==> config.mk <==
export PLATFORM = ihp-sg13g2
export DESIGN_NAME = button_debounce_bank
export DESIGN_NICKNAME = d
export VERILOG_FILES = /design/src/rtl/debounce_pkg.sv /design/src/rtl/debounce_channel.sv /design/src/rtl/button_debounce_bank.sv
export SDC_FILE = /design/constraint.sdc
export NUM_CORES = 1
export LEC_CHECK = 0
export ABC_AREA = 1
export BUFFER_PORTS_ARGS = -buffer_cell sg13g2_buf_2
export CORE_MARGIN = 22
export CORE_UTILIZATION = 40
export CTS_CLUSTER_SIZE = 6
export DETAILED_ROUTE_END_ITERATION = 7
export HOLD_SLACK_MARGIN = 0.08
export PLACE_DENSITY = 0.7
export REMOVE_ABC_BUFFERS = 1
export SLEW_MARGIN = 20
export SYNTH_ARGS = -nofsm -noshare
export SYNTH_HDL_FRONTEND = slang
export SYNTH_HIERARCHICAL = 1
export SYNTH_SLANG_ARGS = --single-unit
==> constraint.sdc <==
create_clock -name clk -period 1.9 [get_ports clk]
set_clock_uncertainty 0.1 [all_clocks]
set_input_delay 0.19 -clock clk [delete_from_list [all_inputs] [get_ports clk]]
set_output_delay 0.19 -clock clk [all_outputs]
set_load 0.05 [all_outputs]
==> src/rtl/debounce_pkg.sv <==
// +-----------------------------------------------------------------------------+
// | debounce_pkg: shared state encoding and width helper for the debounce bank. |
// | Revision: 1.0                                                               |
// +-----------------------------------------------------------------------------+
`default_nettype none

package debounce_pkg;

    typedef enum logic [1:0] {
        ST_LOW       = 2'd0,
        ST_RISE_PEND = 2'd1,
        ST_HIGH      = 2'd2,
        ST_FALL_PEND = 2'd3
    } db_state_e;

    function automatic int cnt_width(input int max);
        return (max < 1) ? 1 : $clog2(max + 1);
    endfunction

endpackage

`default_nettype wire

==> src/rtl/debounce_channel.sv <==
// +-----------------------------------------------------------------------------+
// | debounce_channel: synchroniser, settle FSM and press/release pulses for one |
// | input. Optional auto-repeat on press_o when DEBOUNCE_REPEAT_EN is defined.  |
// | Revision: 1.0                                                               |
// +-----------------------------------------------------------------------------+
`default_nettype none

module debounce_channel
    import debounce_pkg::*;
#(
    parameter int SYNC_STAGES   = 2,
    parameter int SETTLE_TICKS  = 10000,
    parameter int REPEAT_DELAY  = 500000,
    parameter int REPEAT_PERIOD = 100000
) (
    input  logic clk,
    input  logic cpu_resetn,
    input  logic tick_i,
    input  logic btn_i,
    output logic level_o,
    output logic level_nxt_o,
    output logic press_o,
    output logic release_o
);

    localparam int             CW       = cnt_width(SETTLE_TICKS);
    localparam logic [CW-1:0]  CNT_LAST = CW'(SETTLE_TICKS - 1);
    localparam logic [CW-1:0]  CNT_ONE  = CW'(1);

    logic [SYNC_STAGES-1:0] sync_q;
    logic                   sync_w;
    db_state_e              state_q, state_d;
    logic [CW-1:0]          cnt_q, cnt_d;
    logic                   level_q, level_d;
    logic                   press_q, press_d;
    logic                   release_q, release_d;

`ifdef DEBOUNCE_REPEAT_EN
    localparam int             RW        = cnt_width(REPEAT_DELAY + REPEAT_PERIOD);
    localparam logic [RW-1:0]  RPT_FIRST = RW'(REPEAT_DELAY - 1);
    localparam logic [RW-1:0]  RPT_NEXT  = RW'(REPEAT_DELAY + REPEAT_PERIOD - 1);
    localparam logic [RW-1:0]  RPT_BASE  = RW'(REPEAT_DELAY);
    localparam logic [RW-1:0]  RPT_ONE   = RW'(1);
    logic [RW-1:0] rpt_q, rpt_d;
`endif

    assign sync_w = sync_q[SYNC_STAGES-1];

    // The disagreeing tick seen in a stable state is the first of the
    // SETTLE_TICKS, so pend states start counting at one on a tick.
    always_comb begin
        state_d   = state_q;
        cnt_d     = cnt_q;
        level_d   = level_q;
        press_d   = 1'b0;
        release_d = 1'b0;
`ifdef DEBOUNCE_REPEAT_EN
        rpt_d     = rpt_q;
`endif
        case (state_q)
            ST_LOW, ST_RISE_PEND: begin
                if (!sync_w) begin
                    state_d = ST_LOW;
                    cnt_d   = '0;
                end else if (tick_i) begin
                    if (cnt_q == CNT_LAST) begin
                        state_d = ST_HIGH;
                        cnt_d   = '0;
                        level_d = 1'b1;
                        press_d = 1'b1;
`ifdef DEBOUNCE_REPEAT_EN
                        rpt_d   = '0;
`endif
                    end else begin
                        state_d = ST_RISE_PEND;
                        cnt_d   = cnt_q + CNT_ONE;
                    end
                end else begin
                    state_d = ST_RISE_PEND;
                end
            end
            ST_HIGH, ST_FALL_PEND: begin
                if (sync_w) begin
                    state_d = ST_HIGH;
                    cnt_d   = '0;
`ifdef DEBOUNCE_REPEAT_EN
                    if (tick_i && (state_q == ST_HIGH)) begin
                        if (rpt_q == RPT_FIRST) begin
                            press_d = 1'b1;
                            rpt_d   = rpt_q + RPT_ONE;
                        end else if (rpt_q == RPT_NEXT) begin
                            press_d = 1'b1;
                            rpt_d   = RPT_BASE;
                        end else begin
                            rpt_d   = rpt_q + RPT_ONE;
                        end
                    end
`endif
                end else if (tick_i) begin
                    if (cnt_q == CNT_LAST) begin
                        state_d   = ST_LOW;
                        cnt_d     = '0;
                        level_d   = 1'b0;
                        release_d = 1'b1;
`ifdef DEBOUNCE_REPEAT_EN
                        rpt_d     = '0;
`endif
                    end else begin
                        state_d = ST_FALL_PEND;
                        cnt_d   = cnt_q + CNT_ONE;
                    end
                end else begin
                    state_d = ST_FALL_PEND;
                end
            end
            default: begin
                state_d = ST_LOW;
                cnt_d   = '0;
                level_d = 1'b0;
            end
        endcase
    end

    always_ff @(posedge clk or negedge cpu_resetn) begin
        if (!cpu_resetn) begin
            sync_q    <= '0;
            state_q   <= ST_LOW;
            cnt_q     <= '0;
            level_q   <= 1'b0;
            press_q   <= 1'b0;
            release_q <= 1'b0;
`ifdef DEBOUNCE_REPEAT_EN
            rpt_q     <= '0;
`endif
        end else begin
            sync_q    <= {sync_q[SYNC_STAGES-2:0], btn_i};
            state_q   <= state_d;
            cnt_q     <= cnt_d;
            level_q   <= level_d;
            press_q   <= press_d;
            release_q <= release_d;
`ifdef DEBOUNCE_REPEAT_EN
            rpt_q     <= rpt_d;
`endif
        end
    end

    assign level_o     = level_q;
    assign level_nxt_o = level_d;
    assign press_o     = press_q;
    assign release_o   = release_q;

endmodule

`default_nettype wire

==> src/rtl/button_debounce_bank.sv <==
// +-----------------------------------------------------------------------------+
// | button_debounce_bank: N-channel debouncer with a shared tick prescaler.     |
// | Define DEBOUNCE_REPEAT_EN to enable auto-repeat press pulses.               |
// | Revision: 1.0                                                               |
// +-----------------------------------------------------------------------------+
`default_nettype none

module button_debounce_bank
    import debounce_pkg::*;
#(
    parameter int N_CH          = 5,
    parameter int SYNC_STAGES   = 2,
    parameter int TICK_DIV      = 100,
    parameter int SETTLE_TICKS  = 10000,
    parameter int REPEAT_DELAY  = 500000,
    parameter int REPEAT_PERIOD = 100000
) (
    input  logic            clk,
    input  logic            cpu_resetn,
    input  logic [N_CH-1:0] btn_i,
    output logic [N_CH-1:0] level_o,
    output logic [N_CH-1:0] press_o,
    output logic [N_CH-1:0] release_o,
    output logic            any_o
);

    logic            tick_w;
    logic [N_CH-1:0] level_nxt_w;
    logic            any_q;

    generate
        if (TICK_DIV <= 1) begin : g_tick_every
            assign tick_w = 1'b1;
        end else begin : g_prescaler
            localparam int            PW       = cnt_width(TICK_DIV - 1);
            localparam logic [PW-1:0] PRE_LAST = PW'(TICK_DIV - 1);
            logic [PW-1:0] pre_q;

            always_ff @(posedge clk or negedge cpu_resetn) begin
                if (!cpu_resetn) begin
                    pre_q <= '0;
                end else if (pre_q == PRE_LAST) begin
                    pre_q <= '0;
                end else begin
                    pre_q <= pre_q + PW'(1);
                end
            end

            assign tick_w = (pre_q == PRE_LAST);
        end
    endgenerate

    generate
        for (genvar i = 0; i < N_CH; i++) begin : g_ch
            debounce_channel #(
                .SYNC_STAGES   (SYNC_STAGES),
                .SETTLE_TICKS  (SETTLE_TICKS),
                .REPEAT_DELAY  (REPEAT_DELAY),
                .REPEAT_PERIOD (REPEAT_PERIOD)
            ) u_channel (
                .clk         (clk),
                .cpu_resetn  (cpu_resetn),
                .tick_i      (tick_w),
                .btn_i       (btn_i[i]),
                .level_o     (level_o[i]),
                .level_nxt_o (level_nxt_w[i]),
                .press_o     (press_o[i]),
                .release_o   (release_o[i])
            );
        end
    endgenerate

    // Built from next-state levels so any_o moves in the same cycle as level_o.
    always_ff @(posedge clk or negedge cpu_resetn) begin
        if (!cpu_resetn) begin
            any_q <= 1'b0;
        end else begin
            any_q <= |level_nxt_w;
        end
    end

    assign any_o = any_q;

endmodule

`default_nettype wire

==> ihp-sg13g2_excerpts/config.mk <==
# Some lines of ihp-sg13g2/config.mk
# The design's config.mk overrides what is set with ?=.
export DONT_USE_CELLS += \
sg13g2_lgcp_1 \
sg13g2_sighold \
sg13g2_slgcp_1 \
sg13g2_dfrbp_2
export IO_PLACER_V ?= Metal2
export IO_PLACER_H ?= Metal3
export CORE_MARGIN ?= 17.5
export PLACE_DENSITY ?= 0.65
export MIN_ROUTING_LAYER    ?= Metal2
export MAX_ROUTING_LAYER    ?= Metal5
==> ihp-sg13g2_excerpts/tech.lef <==
# Some lines of ihp-sg13g2/lef/sg13g2_tech.lef
LAYER Metal1
  TYPE ROUTING ;
  DIRECTION HORIZONTAL ;
  PITCH 0.42 ;
  WIDTH 0.16 ;
END Metal1
LAYER Metal2
  TYPE ROUTING ;
  DIRECTION VERTICAL ;
  PITCH 0.48 ;
  WIDTH 0.20 ;
END Metal2
LAYER Metal3
  TYPE ROUTING ;
  DIRECTION HORIZONTAL ;
  PITCH 0.42 ;
  WIDTH 0.20 ;
END Metal3
LAYER Metal4
  TYPE ROUTING ;
  DIRECTION VERTICAL ;
  PITCH 0.48 ;
  WIDTH 0.20 ;
END Metal4
LAYER Metal5
  TYPE ROUTING ;
  DIRECTION HORIZONTAL ;
  PITCH 0.42 ;
  WIDTH 0.20 ;
END Metal5
# Some lines of ihp-sg13g2/lef/sg13g2_stdcell.lef
SITE CoreSite
  CLASS CORE ;
  SIZE 0.48 BY 3.78 ;
END CoreSite
==> ihp-sg13g2_excerpts/setRC.tcl <==
# Some lines of ihp-sg13g2/setRC.tcl
# kohm/um and pF/um, for estimates until the routed wires are extracted.
set_layer_rc -layer Metal2 -resistance 2.53519E-03 -capacitance 1.69121E-04
set_layer_rc -layer Metal3 -resistance 1.54329E-03 -capacitance 1.82832E-04
set_layer_rc -layer Metal4 -resistance 6.31424E-04 -capacitance 1.66454E-04
set_layer_rc -layer Metal5 -resistance 6.84051E-04 -capacitance 8.57431E-05
set_wire_rc -signal -resistance 2.07259E-03 -capacitance 1.73072E-04
set_wire_rc -clock -resistance 2.48603E-03 -capacitance 1.44812E-04
==> ihp-sg13g2_excerpts/cells.lib <==
/* An excerpt, not the whole library; the values are those that the flow read. Cells: for some kinds
   of gate, the type with the most instances after synthesis of run 1. Some cells of the worst setup
   path after layout of run 1 are included. Some of that path's arcs have their delay table, with
   only the index points near the path's slews and loads. The other tables are samples, cut to their
   first index points. Other cells, attributes and tables are omitted. */
/* ihp-sg13g2/lib/sg13g2_stdcell_typ_1p20V_25C.lib */
library (sg13g2_stdcell_typ_1p20V_25C) {
  delay_model : table_lookup;
  capacitive_load_unit (1,pf);
  leakage_power_unit : "1pW";
  time_unit : "1ns";
  voltage_unit : "1V";
  nom_temperature : 25;
  nom_voltage : 1.2;
  operating_conditions (sg13g2_stdcell_typ_1p20V_25C) {
    process : 1;
    temperature : 25;
    voltage : 1.2;
  }
  lu_table_template (TIMING_DELAY_7x7ds1) {
    variable_1 : input_net_transition;
    variable_2 : total_output_net_capacitance;
  }
  power_lut_template (passive_POWER_7x1ds1) {
    variable_1 : input_transition_time;
  }
  cell (sg13g2_buf_8) {
    area : 23.5872;
    pin (X) {
      direction : "output";
      function : "A";
      timing () {
        related_pin : "A";
        timing_sense : positive_unate;
        timing_type : combinational;
        cell_rise (TIMING_DELAY_7x7ds1) {
          index_1 ("0.0186, 0.0966");
          index_2 ("0.001, 0.1872");
          values ( \
            "0.0558704, 0.128711", \
            "0.0936785, 0.167695" \
          );
        }
      }
    }
    pin (A) {
      direction : "input";
      capacitance : 0.00856578;
    }
  }
  cell (sg13g2_dfrbpq_1) {
    area : 48.9888;
    cell_leakage_power : 510.516;
    pin (Q) {
      direction : "output";
      function : "IQ";
    }
    pin (CLK) {
      direction : "input";
      capacitance : 0.00276968;
      internal_power () {
        rise_power (passive_POWER_7x1ds1) {
          index_1 ("0.0186, 0.0966");
          values ( \
            "0.0110468, 0.0106605" \
          );
        }
      }
    }
    pin (D) {
      direction : "input";
      capacitance : 0.00141962;
    }
    pin (RESET_B) {
      direction : "input";
      capacitance : 0.00508666;
    }
    ff (IQ,IQN) {
      clear : "RESET_B'";
      clocked_on : "CLK";
      next_state : "D";
    }
  }
  cell (sg13g2_dfrbpq_2) {
    area : 50.8032;
    pin (Q) {
      direction : "output";
      function : "IQ";
      timing () {
        related_pin : "CLK";
        timing_sense : non_unate;
        timing_type : rising_edge;
        cell_rise (TIMING_DELAY_7x7ds1) {
          index_1 ("0.0186, 0.0966");
          index_2 ("0.001, 0.0468, 0.078");
          values ( \
            "0.167479, 0.239245, 0.282804", \
            "0.205028, 0.276785, 0.320311" \
          );
        }
      }
    }
    pin (CLK) {
      direction : "input";
      capacitance : 0.00277906;
    }
    pin (D) {
      direction : "input";
      capacitance : 0.00142328;
    }
    pin (RESET_B) {
      direction : "input";
      capacitance : 0.00513072;
    }
    ff (IQ,IQN) {
      clear : "RESET_B'";
      clocked_on : "CLK";
      next_state : "D";
    }
  }
  cell (sg13g2_inv_1) {
    area : 5.4432;
    cell_leakage_power : 63.0032;
    pin (Y) {
      direction : "output";
      function : "!(A)";
    }
    pin (A) {
      direction : "input";
      capacitance : 0.00286745;
    }
  }
  cell (sg13g2_inv_2) {
    area : 7.2576;
    pin (Y) {
      direction : "output";
      function : "!(A)";
      timing () {
        related_pin : "A";
        timing_sense : negative_unate;
        timing_type : combinational;
        cell_rise (TIMING_DELAY_7x7ds1) {
          index_1 ("0.0186, 0.0966");
          index_2 ("0.001, 0.0468, 0.078");
          values ( \
            "0.0178818, 0.0843021, 0.127549", \
            "0.0336635, 0.126716, 0.171697" \
          );
        }
      }
    }
    pin (A) {
      direction : "input";
      capacitance : 0.00567488;
    }
  }
  cell (sg13g2_nand2_1) {
    area : 7.2576;
    cell_leakage_power : 81.2456;
    pin (Y) {
      direction : "output";
      function : "!(A*B)";
    }
    pin (A) {
      direction : "input";
      capacitance : 0.00288593;
    }
    pin (B) {
      direction : "input";
      capacitance : 0.00297812;
    }
  }
  cell (sg13g2_nand3_1) {
    area : 9.072;
    pin (Y) {
      direction : "output";
      function : "!(A*B*C)";
      timing () {
        related_pin : "C";
        timing_sense : negative_unate;
        timing_type : combinational;
        cell_fall (TIMING_DELAY_7x7ds1) {
          index_1 ("0.0186, 0.0966, 0.174");
          index_2 ("0.001, 0.0234, 0.039");
          values ( \
            "0.0571511, 0.192513, 0.285443", \
            "0.0828929, 0.223763, 0.317191", \
            "0.099889, 0.250183, 0.344842" \
          );
        }
      }
    }
    pin (A) {
      direction : "input";
      capacitance : 0.00287977;
    }
    pin (B) {
      direction : "input";
      capacitance : 0.00300949;
    }
    pin (C) {
      direction : "input";
      capacitance : 0.00297917;
    }
  }
  cell (sg13g2_nor2_1) {
    area : 7.2576;
    cell_leakage_power : 82.9235;
    pin (Y) {
      direction : "output";
      function : "!(A+B)";
    }
    pin (A) {
      direction : "input";
      capacitance : 0.00304068;
    }
    pin (B) {
      direction : "input";
      capacitance : 0.00291906;
    }
  }
  cell (sg13g2_nor3_2) {
    area : 16.3296;
    pin (Y) {
      direction : "output";
      function : "!(A+B+C)";
      timing () {
        related_pin : "A";
        timing_sense : negative_unate;
        timing_type : combinational;
        cell_rise (TIMING_DELAY_7x7ds1) {
          index_1 ("0.0186, 0.0966, 0.174, 0.3294");
          index_2 ("0.001, 0.0468, 0.078");
          values ( \
            "0.0698204, 0.274513, 0.411829", \
            "0.0948904, 0.301871, 0.439684", \
            "0.109775, 0.323608, 0.461461", \
            "0.128533, 0.362803, 0.502901" \
          );
        }
      }
      timing () {
        related_pin : "B";
        timing_sense : negative_unate;
        timing_type : combinational;
        cell_rise (TIMING_DELAY_7x7ds1) {
          index_1 ("0.0186, 0.0966");
          index_2 ("0.001, 0.0468");
          values ( \
            "0.0646975, 0.269395", \
            "0.0892436, 0.298488" \
          );
        }
      }
    }
    pin (A) {
      direction : "input";
      capacitance : 0.00575969;
    }
    pin (B) {
      direction : "input";
      capacitance : 0.0057518;
    }
    pin (C) {
      direction : "input";
      capacitance : 0.00557185;
    }
  }
  cell (sg13g2_xnor2_1) {
    area : 14.5152;
    cell_leakage_power : 194.767;
    pin (Y) {
      direction : "output";
      function : "!(A^B)";
    }
    pin (A) {
      direction : "input";
      capacitance : 0.00562179;
    }
    pin (B) {
      direction : "input";
      capacitance : 0.00508831;
    }
  }
}
### Cells and area after synthesis of run 1, for the excerpt's cell types

Cells by type
* dfrbpq_1: number 108, total area 5290.8 um2
* nor2_1: number 104, total area 754.8 um2
* inv_1: number 79, total area 430.0 um2
* nand2_1: number 37, total area 268.5 um2
* nand3_1: number 21, total area 190.5 um2
* nor3_2: number 16, total area 261.3 um2
* xnor2_1: number 10, total area 145.2 um2
* other types (14): number 121, total area 1170.3 um2
* total: number 496, total area 8511.4 um2

### Cell delays on the worst setup path of the routed design of run 1

With extracted wires. A load is pins plus wire; the timer also models wire resistance, so a delay can differ from the table's value at that load.

* kind: reg-to-reg
* clock arrival at the launching flip-flop: 0.2970 ns

Arc by arc
* dfrbpq_2: timing arc CLK->Q, edges rise->rise, input wire delay 0.0000 ns, slew at the input 0.0297 ns, load 0.0103 pF, cell delay 0.1874 ns, output arrival 0.4844 ns
* nand2_2: timing arc B->Y, edges rise->fall, input wire delay 0.0001 ns, slew at the input 0.0353 ns, load 0.0127 pF, cell delay 0.0647 ns, output arrival 0.5492 ns
* nor2_1: timing arc A->Y, edges fall->rise, input wire delay 0.0001 ns, slew at the input 0.0502 ns, load 0.0046 pF, cell delay 0.0727 ns, output arrival 0.6220 ns
* nand2b_1: timing arc B->Y, edges rise->fall, input wire delay 0.0000 ns, slew at the input 0.0584 ns, load 0.0096 pF, cell delay 0.0882 ns, output arrival 0.7102 ns
* inv_2: timing arc A->Y, edges fall->rise, input wire delay 0.0001 ns, slew at the input 0.0696 ns, load 0.0186 pF, cell delay 0.0603 ns, output arrival 0.7706 ns
* buf_8: timing arc A->X, edges rise->rise, input wire delay 0.0002 ns, slew at the input 0.0521 ns, load 0.0343 pF, cell delay 0.0851 ns, output arrival 0.8560 ns
* buf_8: timing arc A->X, edges rise->rise, input wire delay 0.0003 ns, slew at the input 0.0309 ns, load 0.0112 pF, cell delay 0.0658 ns, output arrival 0.9221 ns
* nand2_2: timing arc A->Y, edges rise->fall, input wire delay 0.0001 ns, slew at the input 0.0197 ns, load 0.0140 pF, cell delay 0.0568 ns, output arrival 0.9790 ns
* nor3_2: timing arc B->Y, edges fall->rise, input wire delay 0.0002 ns, slew at the input 0.0545 ns, load 0.0163 pF, cell delay 0.1451 ns, output arrival 1.1243 ns
* nand3_1: timing arc B->Y, edges rise->fall, input wire delay 0.0002 ns, slew at the input 0.1343 ns, load 0.0098 pF, cell delay 0.1466 ns, output arrival 1.2711 ns
* nor3_2: timing arc A->Y, edges fall->rise, input wire delay 0.0001 ns, slew at the input 0.1107 ns, load 0.0083 pF, cell delay 0.1307 ns, output arrival 1.4019 ns
* nand3_1: timing arc C->Y, edges rise->fall, input wire delay 0.0001 ns, slew at the input 0.0900 ns, load 0.0108 pF, cell delay 0.1421 ns, output arrival 1.5440 ns
* nor3_2: timing arc A->Y, edges fall->rise, input wire delay 0.0001 ns, slew at the input 0.1132 ns, load 0.0181 pF, cell delay 0.1756 ns, output arrival 1.7198 ns
* nand2_1: timing arc B->Y, edges rise->fall, input wire delay 0.0003 ns, slew at the input 0.1520 ns, load 0.0038 pF, cell delay 0.0845 ns, output arrival 1.8046 ns
* nand2b_1: timing arc B->Y, edges fall->rise, input wire delay 0.0000 ns, slew at the input 0.0484 ns, load 0.0042 pF, cell delay 0.0464 ns, output arrival 1.8510 ns
* nor2b_2: timing arc B_N->Y, edges rise->rise, input wire delay 0.0000 ns, slew at the input 0.0367 ns, load 0.0039 pF, cell delay 0.0959 ns, output arrival 1.9470 ns

* arrival: 1.9470 ns
* data required time: 1.9785 ns
* path slack: 0.0314 ns

==> flow_summary.ini, run 1 <==
[critical_path]
crit_chain = nand2_2 -> nor2_1 -> nand2b_1 -> inv_2 -> buf_8 -> buf_8 -> nand2_2 -> nor3_2 -> nand3_1 -> nor3_2 -> nand3_1 -> nor3_2 -> nand2_1 -> nand2b_1 -> nor2b_2
cp-startpoint = g_prescaler.pre_q[1]$_DFF_PN0_
required_ns = 1.98
endpoint = g_ch[0].u_channel/cnt_q[13]$_DFF_PN0_
slowest_stage = dfrbpq_2
path_depth = 15
crit_path_max_incr_delay_ns = 0.19
crit_type = reg2reg
r2r_end = g_ch[0].u_channel/cnt_q[13]$_DFF_PN0_
worst_ep_arrival_time_ns = 1.95
end_kind = flop
cp-start-kind = flop
crit_fanout = 5
crit_family = simple AND/OR/NAND/NOR gates
r2r-start = g_prescaler.pre_q[1]$_DFF_PN0_
worst-path-buf-inv = 3
r2r_slack_ns = 0.03
r2r_cells = 15
worst_path_most_repeated_cell = nor3_2

[yosys]
yosysWarnings = 8
synth-compound-area-share_pct = 1.32
syn_area_per_cell_um2 = 17.2
syn-cell-area_um2 = 8510
synth_area_leaders = dfrbpq_1 62%, nor2_1 8.9%, nor3_1 7.1%, inv_1 5.1%, nand2_1 3.2%
synth_xor_area_share_pct = 1.88
synth_mux_area_share_pct = 0
synth_comb_area_leader = simple AND/OR/NAND/NOR gates
synthSimpleGateAreaFrac_pct = 29.6
synth-seq-cells = 108
ys_types = 21
synth_top_area_share_pct = 62.2
yosys.area.top_type = dfrbpq_1
syn_inst = 496
ys_seq_area_share_pct = 62.2

[drt]
drt_iter0_drc = 106
drt-total-wl_um = 12700
wl_per_cell_um = 20.4
num_vias = 3577
routed_via_density = 5.74
drtAntennaViolNets = 0
dr.pass1.iters = 4
drc = 0

[sta]
worst_pin_slew_ns = 0.335
hold_ws_ns = 0.0956
min_period_over_period_pct = 98.3
tns_ns = 0
final_hold_viol_count = 0
setup_viol = 0
drv_fanout = 1
rsz0062_at_grt = yes
slew_headroom_pct = 86.6
drv_slew = 0
finalCriticalPeriod_ns = 1.87
fmax_mhz = 535
worst_slack_ns = 0.0314

[status]
failed_checks = fanout limit
outcome = complete, but fails checks

[placement]
pre_cts_ws_ns = -0.0298
io_buffer_count = 22
place_area_um2 = 9050
hpwl_um = 9120
gp_congestion = 0.484

[global_routing]
overflow = 0
grt_pass1_vias = 3556
grtUsageTotal_pct = 4.86
grt_pass1_wl_um = 20500
grt_max_degree = 17
antenna_found_initial = 0

[power]
power_density_nw_per_um2 = 491
leakagePower_nw = 724
power.total_w = 0.00504
ir_worst_vdd_uv = 15700

[cts]
cts_buffers = 17
clkTransAtPathRegs_ns = 0.03
clkSinkCount = 108
htree_levels = 4
cts_tree = done
root_buffer = buf_8
clk_path_buf_depth = 2
clock_latency_ns = 0.30

[floorplanning]
coreArea_um2 = 20900
die_h_um = 190
dieArea_um2 = 36100
initial_core_util_pct = 40.7
die_w_um = 190
core.rowCount = 38
pin_count = 23
taps = 0

[layout]
fin_nets = 628
drive_gt1_share_pct = 15.4
final_cell_mix = 103 x dfrbpq_1, 99 x nor2_1, 78 x inv_1
syn_to_final_growth_pct = 20.5
fillCellCount = 1171
diodes = 0
fin_area_um2 = 10300
layout_commonest_cell = dfrbpq_1

[run]
max_cap_viol_count = 0

[worst_hold_path]
min_path_type = reg2reg
==> through the flow <==
| stage | cells | util (%) |
|---|---|---|
| 5_1_grt | 623 | 49.1 |
| 3_3_place_gp | 564 | 43.3 |
| 4_1_cts | 600 | 47.8 |
| 2_1_floorplan | 496 | - |
| 3_5_place_dp | 564 | 43.3 |
| 6_report | 623 | 49.1 |
==> cells by family (layout without fill, tap and decap cells) <==
family | Yosys count | count (layout)
AO/OA/AOI/OAI | 12 | 12
XOR/XNOR | 11 | 11
buffers and inverters | 79 | 206
flip-flops | 108 | 108
AND/OR/NAND/NOR | 286 | 286
==> flip-flops by register name, indices dropped and copies added (netlist names) <==
signal and count:
g_ch.u_channel/cnt_q 70, g_ch.u_channel/sync_q 10, g_prescaler.pre_q 7, g_ch.u_channel/level_o 5, g_ch.u_channel/press_o 5, g_ch.u_channel/release_o 5
g_ch.u_channel/state_q 5, any_o 1
==> repair_timing <==
item	CTS	global route
endpoints found under the hold margin	8	0
setup buffers	9	23
gates resized for setup	3	27
setup endpoints to repair	7	24
hold buffers	6	0
pin swaps	5	18
==> layer usage <==
metal   GRT usage, %  routed length [um]
Metal5             0                   0
Metal4             0                 240
Metal3          7.35                5190
Metal2          12.7                7300
==> area by class of cell <==
class | instances | area [um^2] | share of cell area (%)
inverters | 79 | 439 | 4.28
multi-input cells | 309 | 2840 | 27.7
clock inverters | 4 | 21.8 | 0.212
clock buffers | 17 | 749 | 7.30
flip-flops and latches | 108 | 5300 | 51.7
repair buffers | 106 | 905 | 8.82
==> power by group <==
part / total [W] / switching (W) / internal, W
clock network: 0.00189 / 0.000627 / 0.00127
logic: 0.0000707 / 0.0000483 / 0.0000224
registers: 0.00308 / 0.00000371 / 0.00307
total: 0.00504 / 0.000679 / 0.00436
==> synthesized netlist by cell type <==
| cell type | count |
|---|---|
| and3_1 | 2 |
| dfrbpq_1 | 108 |
| nor2b_1 | 10 |
| nor2b_2 | 5 |
| nor3_2 | 16 |
| nand2b_1 | 4 |
| inv_1 | 79 |
| nand2_1 | 37 |
| nor3_1 | 67 |
| a21oi_1 | 3 |
| nor2_1 | 104 |
| o21ai_1 | 8 |
| a21o_1 | 1 |
| xnor2_1 | 10 |
| nand3_1 | 21 |
| nand4_1 | 1 |
| nor4_1 | 8 |
| nand2_2 | 6 |
| and2_1 | 3 |
| xor2_1 | 1 |
| or4_1 | 2 |
==> worst min-delay path by stage <==
| stage | startpoint | to | depth (start not counted) |
|---|---|---|---|
| 6_report | g_ch[2].u_channel/sync_q[0]$_DFF_PN0_ | g_ch[2].u_channel/sync_q[1]$_DFF_PN0_ | 0 |
| 5_1_grt | g_ch[2].u_channel/sync_q[0]$_DFF_PN0_ | g_ch[2].u_channel/sync_q[1]$_DFF_PN0_ | 0 |
| 4_1_cts | g_ch[2].u_channel/sync_q[0]$_DFF_PN0_ | g_ch[2].u_channel/sync_q[1]$_DFF_PN0_ | 0 |
| 3_5_place_dp | g_ch[2].u_channel/sync_q[0]$_DFF_PN0_ | g_ch[2].u_channel/sync_q[1]$_DFF_PN0_ | 0 |
| 3_3_place_gp | g_ch[2].u_channel/sync_q[0]$_DFF_PN0_ | g_ch[2].u_channel/sync_q[1]$_DFF_PN0_ | 0 |
| 2_1_floorplan | g_ch[0].u_channel/sync_q[0]$_DFF_PN0_ | g_ch[0].u_channel/sync_q[1]$_DFF_PN0_ | 0 |
No activity file was read; power rests on OpenSTA's default activity.
==> run 2, diff against run 1 <==
Settings changed: BUFFER_PORTS_ARGS -buffer_cell sg13g2_buf_2 to default, CORE_ASPECT_RATIO from default to 1.2, DONT_BUFFER_PORTS from default to 1, PLACE_DENSITY 0.7 to 0.69.
==> run 2 against run 1 <==
The flow finishes with violations (hold timing, fanout limit). Total power shrank 0.87%. Non-clock buffer count shrank 70. Clock-buffer cell count unchanged. Cell area shrank 5.7%. Global-route usage is 0.12 points lower. Flip-flop and latch count unchanged. Critical path depth shrank 2. Sequential share of layout area up 3.1 points. Wire length shrank 6.3%. Die area up 0.15%. First-iteration DRC count up 110%. Critical path type unchanged.
==> flow_summary.ini, run 2 (same netlist as run 1, synthesis figures left out) <==
[status]
outcome = complete, but fails checks
failed_checks = hold timing, fanout limit

[critical_path]
slowest_stage = dfrbpq_2
worst_path_most_repeated_cell = nand3_1
r2r_cells = 13
end_kind = flop
cp-start-kind = flop
required_ns = 1.97
path_depth = 13
crit_path_max_incr_delay_ns = 0.19
crit_chain = inv_2 -> nand3_1 -> nand2b_2 -> inv_4 -> nand2_2 -> nor3_2 -> buf_1 -> nand3_1 -> nor3_2 -> nand3_1 -> nor3_2 -> nand3_1 -> a21oi_1
crit_type = reg2reg
crit_fanout = 6
worst_ep_arrival_time_ns = 1.90
worst-path-buf-inv = 3
crit_family = simple AND/OR/NAND/NOR gates

[sta]
hold_ws_ns = -0.0903
worst_pin_slew_ns = 0.324
fmax_mhz = 547
setup_viol = 0
finalCriticalPeriod_ns = 1.83
worst_slack_ns = 0.0717
final_hold_viol_count = 92
slew_headroom_pct = 87.1
rsz0062_at_grt = yes
drv_slew = 0
drv_fanout = 1
min_period_over_period_pct = 96.2

[power]
p_clk_share_pct = 37.9
sw_frac_of_total_pct = 12.9
leakagePower_nw = 770
ir_worst_vdd_uv = 10500
p_seq_share_pct = 61.5
p_comb_share_pct = 0.6
power_density_nw_per_um2 = 516
p_switching_w = 0.000646
p_int_w = 0.00435

[drt]
maxUsedRoutingLayer = Metal4
drt_iter0_drc = 220
metal3RoutedLength_um = 4780
drc = 0
num_vias = 3372
wl_metal2_um = 6780
wl_per_cell_um = 21.6
dr_wl_metal4_um = 353
dr.pass1.iters = 4
routed_via_density = 6.10
drt-total-wl_um = 11900
drtAntennaViolNets = 0

[floorplanning]
die_w_um = 177
dieArea_um2 = 36100
pin_count = 23
initial_core_util_pct = 40.3
coreArea_um2 = 21100
core.rowCount = 42
die_h_um = 204
taps = 0

[layout]
fin_util_pct = 45.8
layout_commonest_cell = dfrbpq_1
fin_nets = 558
largest_reg_flops = 70
drive_gt1_share_pct = 11.8
syn_to_final_growth_pct = 13.7
diodes = 0
fin_cells = 553
top_regs = g_ch.u_channel/cnt_q: 70 flops, g_ch.u_channel/sync_q: 10 flops, g_prescaler.pre_q: 7 flops
final_cell_mix = 104 x dfrbpq_1, 100 x nor2_1, 79 x inv_1
top_register = g_ch.u_channel/cnt_q
fin_area_um2 = 9680

[global_routing]
grt_pass1_wl_um = 19600
grt_pass1_vias = 3294
grtUsageTotal_pct = 4.75
grt_max_degree = 109
overflow = 0
antenna_found_initial = 0

[worst_hold_path]
min_path_type = in2async

[placement]
hpwl_um = 8350
gp_congestion = 0.485
placed_cells = 517
place_area_um2 = 8670
io_buffer_count = 0
pre_cts_ws_ns = -0.0421

[cts]
cts_tree = done
cts-hold-fix-buffers = 5
clkSinkCount = 108
htree_levels = 4
root_buffer = buf_8
clock_latency_ns = 0.30
cts_buffers = 17
clk_path_buf_depth = 2
clkTransAtPathRegs_ns = 0.03

[run]
max_cap_viol_count = 0
==> run 2: final cells by class <==
type	instances	area (um^2)
inverter	79	441
clock buffer	17	749
fill	1206	11400
multi-input combinational	309	2840
sequential	108	5300
timing repair buffer	36	327
clock inverter	4	21.8
==> run 2: power by group through the flow <==
stage / clock [W] / combinational (W) / sequential (W)
3_3_place_gp: 0 / 0.0000220 / 0.00310
2_1_floorplan: 0 / 0.0000152 / 0.00310
4_1_cts: 0.00194 / 0.0000283 / 0.00307
3_5_place_dp: 0 / 0.0000223 / 0.00310
5_1_grt: 0.00202 / 0.0000315 / 0.00307
6_report: 0.00189 / 0.0000282 / 0.00307
==> run 2: final timing paths <==
check | startpoint | endpoint | slack (ns)
max in group asynchronous | cpu_resetn | g_ch[3].u_channel/sync_q[1]$_DFF_PN0_ | 1.67
worst min register to register | g_ch[0].u_channel/sync_q[0]$_DFF_PN0_ | g_ch[0].u_channel/sync_q[1]$_DFF_PN0_ | 0.09
worst max-delay path | g_prescaler.pre_q[3]$_DFF_PN0_ | g_ch[2].u_channel/cnt_q[13]$_DFF_PN0_ | 0.07
worst max register to register | g_prescaler.pre_q[3]$_DFF_PN0_ | g_ch[2].u_channel/cnt_q[13]$_DFF_PN0_ | 0.07
worst min-delay path | cpu_resetn | g_ch[2].u_channel/sync_q[0]$_DFF_PN0_ | -0.09
min in group clk | g_ch[0].u_channel/sync_q[0]$_DFF_PN0_ | g_ch[0].u_channel/sync_q[1]$_DFF_PN0_ | 0.09
==> run 2: per-layer routing <==
metal,GRT usage [%],up-vias
Metal1,-,1788
Metal4,0,0
Metal5,0,-
Metal3,6.85,61
Metal2,12.8,1523
==> run 2: through the flow <==
stage | power [W] | setup TNS (ns)
floorplan | 0.00312 | 0
global placement | 0.00312 | 0
detailed placement | 0.00312 | -0.0421
CTS | 0.00504 | 0
global route | 0.00513 | -0.0986
finish | 0.00500 | 0
==> run 2: timing repair <==
| action | 4_1_cts | 5_1_grt |
|---|---|---|
| endpoints found under the hold margin | 113 | 108 |
| gates resized for setup | 2 | 21 |
| setup buffers | 0 | 10 |
| endpoints found under the setup margin | 2 | 20 |
| pin swaps | 0 | 10 |
==> run 3, diff against run 2 <==
Settings changed: BUFFER_PORTS_ARGS from default to -buffer_cell sg13g2_buf_2, DONT_BUFFER_PORTS 1 to default, PLACE_DENSITY 0.69 to 0.7.
==> run 3 against run 2 <==
The flow finishes with violations (fanout limit). Flip-flop and latch count is the same. Global-route usage grew 0.16 points. Sequential share of layout area shrank 2.3 points. Via count grew 4.8%. Worst hold slack gained 0.18 ns. Register-to-register slack lost 0.02 ns. Worst setup slack lost 0.020 ns. Clock power is essentially flat. Critical path depth is the same. First-iteration DRC count shrank 35%. Critical path type unchanged. Critical endpoint unchanged. Largest cell class unchanged.
==> flow_summary.ini, run 3 (same netlist as run 1, synthesis figures left out) <==
[floorplanning]
core.rowCount = 42
initial_core_util_pct = 40.3
dieArea_um2 = 36100
pin_count = 23
die_w_um = 177
taps = 0
die_h_um = 204
coreArea_um2 = 21100

[layout]
final_cell_mix = 103 x nor2_1, 103 x dfrbpq_1, 79 x inv_1
syn_to_final_growth_pct = 18.6
top_register = g_ch.u_channel/cnt_q
fin_nets = 615
fin_util_pct = 47.8
diodes = 0
fin_cells = 610
largest_reg_flops = 70
top_regs = g_ch.u_channel/cnt_q: 70 flops, g_ch.u_channel/sync_q: 10 flops, g_prescaler.pre_q: 7 flops
drive_gt1_share_pct = 12.8

[power]
p_seq_share_pct = 61.1
p_int_w = 0.00436
p_clk_share_pct = 37.5
ir_worst_vdd_uv = 4600
sw_frac_of_total_pct = 13.3
p_switching_w = 0.000671
leakagePower_nw = 742
power_density_nw_per_um2 = 498
p_comb_share_pct = 1.4

[placement]
pre_cts_ws_ns = -0.0227
io_buffer_count = 22
placed_cells = 561
hpwl_um = 9490
gp_congestion = 0.488

[critical_path]
worst_ep_arrival_time_ns = 1.91
r2r_end = g_ch[2].u_channel/cnt_q[13]$_DFF_PN0_
cp-start-kind = flop
r2r-start = g_prescaler.pre_q[3]$_DFF_PN0_
crit_type = reg2reg
r2r_cells = 13
end_kind = flop
required_ns = 1.96
crit_fanout = 5
r2r_slack_ns = 0.05

[global_routing]
antenna_found_initial = 0
grt_pass1_vias = 3576
grtUsageTotal_pct = 4.91
grt_pass1_wl_um = 20700
overflow = 0
grt_max_degree = 17

[worst_hold_path]
min_from = g_ch[2].u_channel/sync_q[0]$_DFF_PN0_
min_to = g_ch[2].u_channel/sync_q[1]$_DFF_PN0_
min_path_type = reg2reg
holdPathStages = 0

[status]
outcome = complete, but fails checks
failed_checks = fanout limit

[sta]
worst_pin_slew_ns = 0.331
setup_viol = 0
min_period_over_period_pct = 97.3
drv_slew = 0
finalCriticalPeriod_ns = 1.85
slew_headroom_pct = 86.8
final_hold_viol_count = 0
tns_ns = 0
drv_fanout = 1
worst_slack_ns = 0.0514
rsz0062_at_grt = yes
fmax_mhz = 541

[drt]
routed_via_density = 5.80
drtAntennaViolNets = 0
dr.pass1.iters = 4
wl_per_cell_um = 20.9
drt_iter0_drc = 143
drc = 0
drt-total-wl_um = 12700
num_vias = 3535

[run]
max_cap_viol_count = 0

[cts]
cts_buffers = 17
cts_tree = done
htree_levels = 4
root_buffer = buf_8
clock_latency_ns = 0.30
clkSinkCount = 108
clk_path_buf_depth = 2
clkTransAtPathRegs_ns = 0.03
-- run 3: routing by layer --
| layer | GRT usage, % | wire [um] |
|---|---|---|
| Metal2 | 13.3 | 7600 |
| Metal3 | 7.03 | 4990 |
| Metal4 | 0 | 153 |
| Metal5 | 0 | 0 |
-- run 3: metrics by stage --
step | cell area (um^2) | hold slack (ns) | total power [W]
6_report | 10100 | 0.0911 | 0.00503
3_3_place_gp | 9020 | 0.0854 | 0.00316
4_1_cts | 9920 | 0.0852 | 0.00507
5_1_grt | 10100 | 0.0932 | 0.00515
3_5_place_dp | 9020 | 0.0870 | 0.00317
2_1_floorplan | 8510 | 0.0836 | 0.00312
-- run 3: critical path: stages (launching register included) --
cell and delay (ns):
dfrbpq_2 0.19, inv_2 0.04, nand3_1 0.10, nand2b_1 0.13
inv_2 0.08, nand2_2 0.09, nor3_2 0.10, buf_1 0.11
nand3_1 0.11, nor3_2 0.11, nand3_1 0.17, nor3_2 0.17
nand3_1 0.10, a21oi_1 0.09
-- run 3: worst max-delay path by stage --
stage                                   start                                    end  slack, ns
6_report       g_prescaler.pre_q[3]$_DFF_PN0_  g_ch[2].u_channel/cnt_q[13]$_DFF_PN0_       0.05
3_3_place_gp   g_prescaler.pre_q[4]$_DFF_PN0_  g_ch[0].u_channel/cnt_q[13]$_DFF_PN0_       0.07
2_1_floorplan  g_prescaler.pre_q[0]$_DFF_PN0_  g_ch[0].u_channel/cnt_q[13]$_DFF_PN0_       0.09
3_5_place_dp   g_prescaler.pre_q[4]$_DFF_PN0_  g_ch[3].u_channel/cnt_q[13]$_DFF_PN0_      -0.02
5_1_grt        g_prescaler.pre_q[3]$_DFF_PN0_  g_ch[4].u_channel/cnt_q[13]$_DFF_PN0_      -0.06
4_1_cts        g_prescaler.pre_q[4]$_DFF_PN0_  g_ch[0].u_channel/cnt_q[13]$_DFF_PN0_       0.02
-- run 3: power groups by stage --
stage                     sequential [W]  combinational [W]  clock (W)
after floorplan                  0.00310          0.0000152          0
after global placement           0.00310          0.0000625          0
after detailed placement         0.00310          0.0000638          0
after CTS                        0.00307          0.0000717    0.00192
after global routing             0.00307          0.0000785    0.00200
final                            0.00307          0.0000704    0.00189
-- run 3: layout make-up --
| type | count | area (um^2) |
|---|---|---|
| clock buffer | 17 | 749 |
| clock inverter | 4 | 21.8 |
| fill | 1215 | 11000 |
| inverter | 79 | 441 |
| multi-input combinational | 309 | 2800 |
| sequential | 108 | 5300 |
| timing repair buffer | 93 | 786 |
-- run 3: repair_timing --
| action | 4_1_cts | 5_1_grt |
|---|---|---|
| pin swaps | 3 | 12 |
| setup buffers | 3 | 19 |
| hold endpoints to repair | 7 | 0 |
| gates resized for setup | 2 | 12 |
| endpoints found under the setup margin | 11 | 21 |
| hold buffers | 6 | 0 |
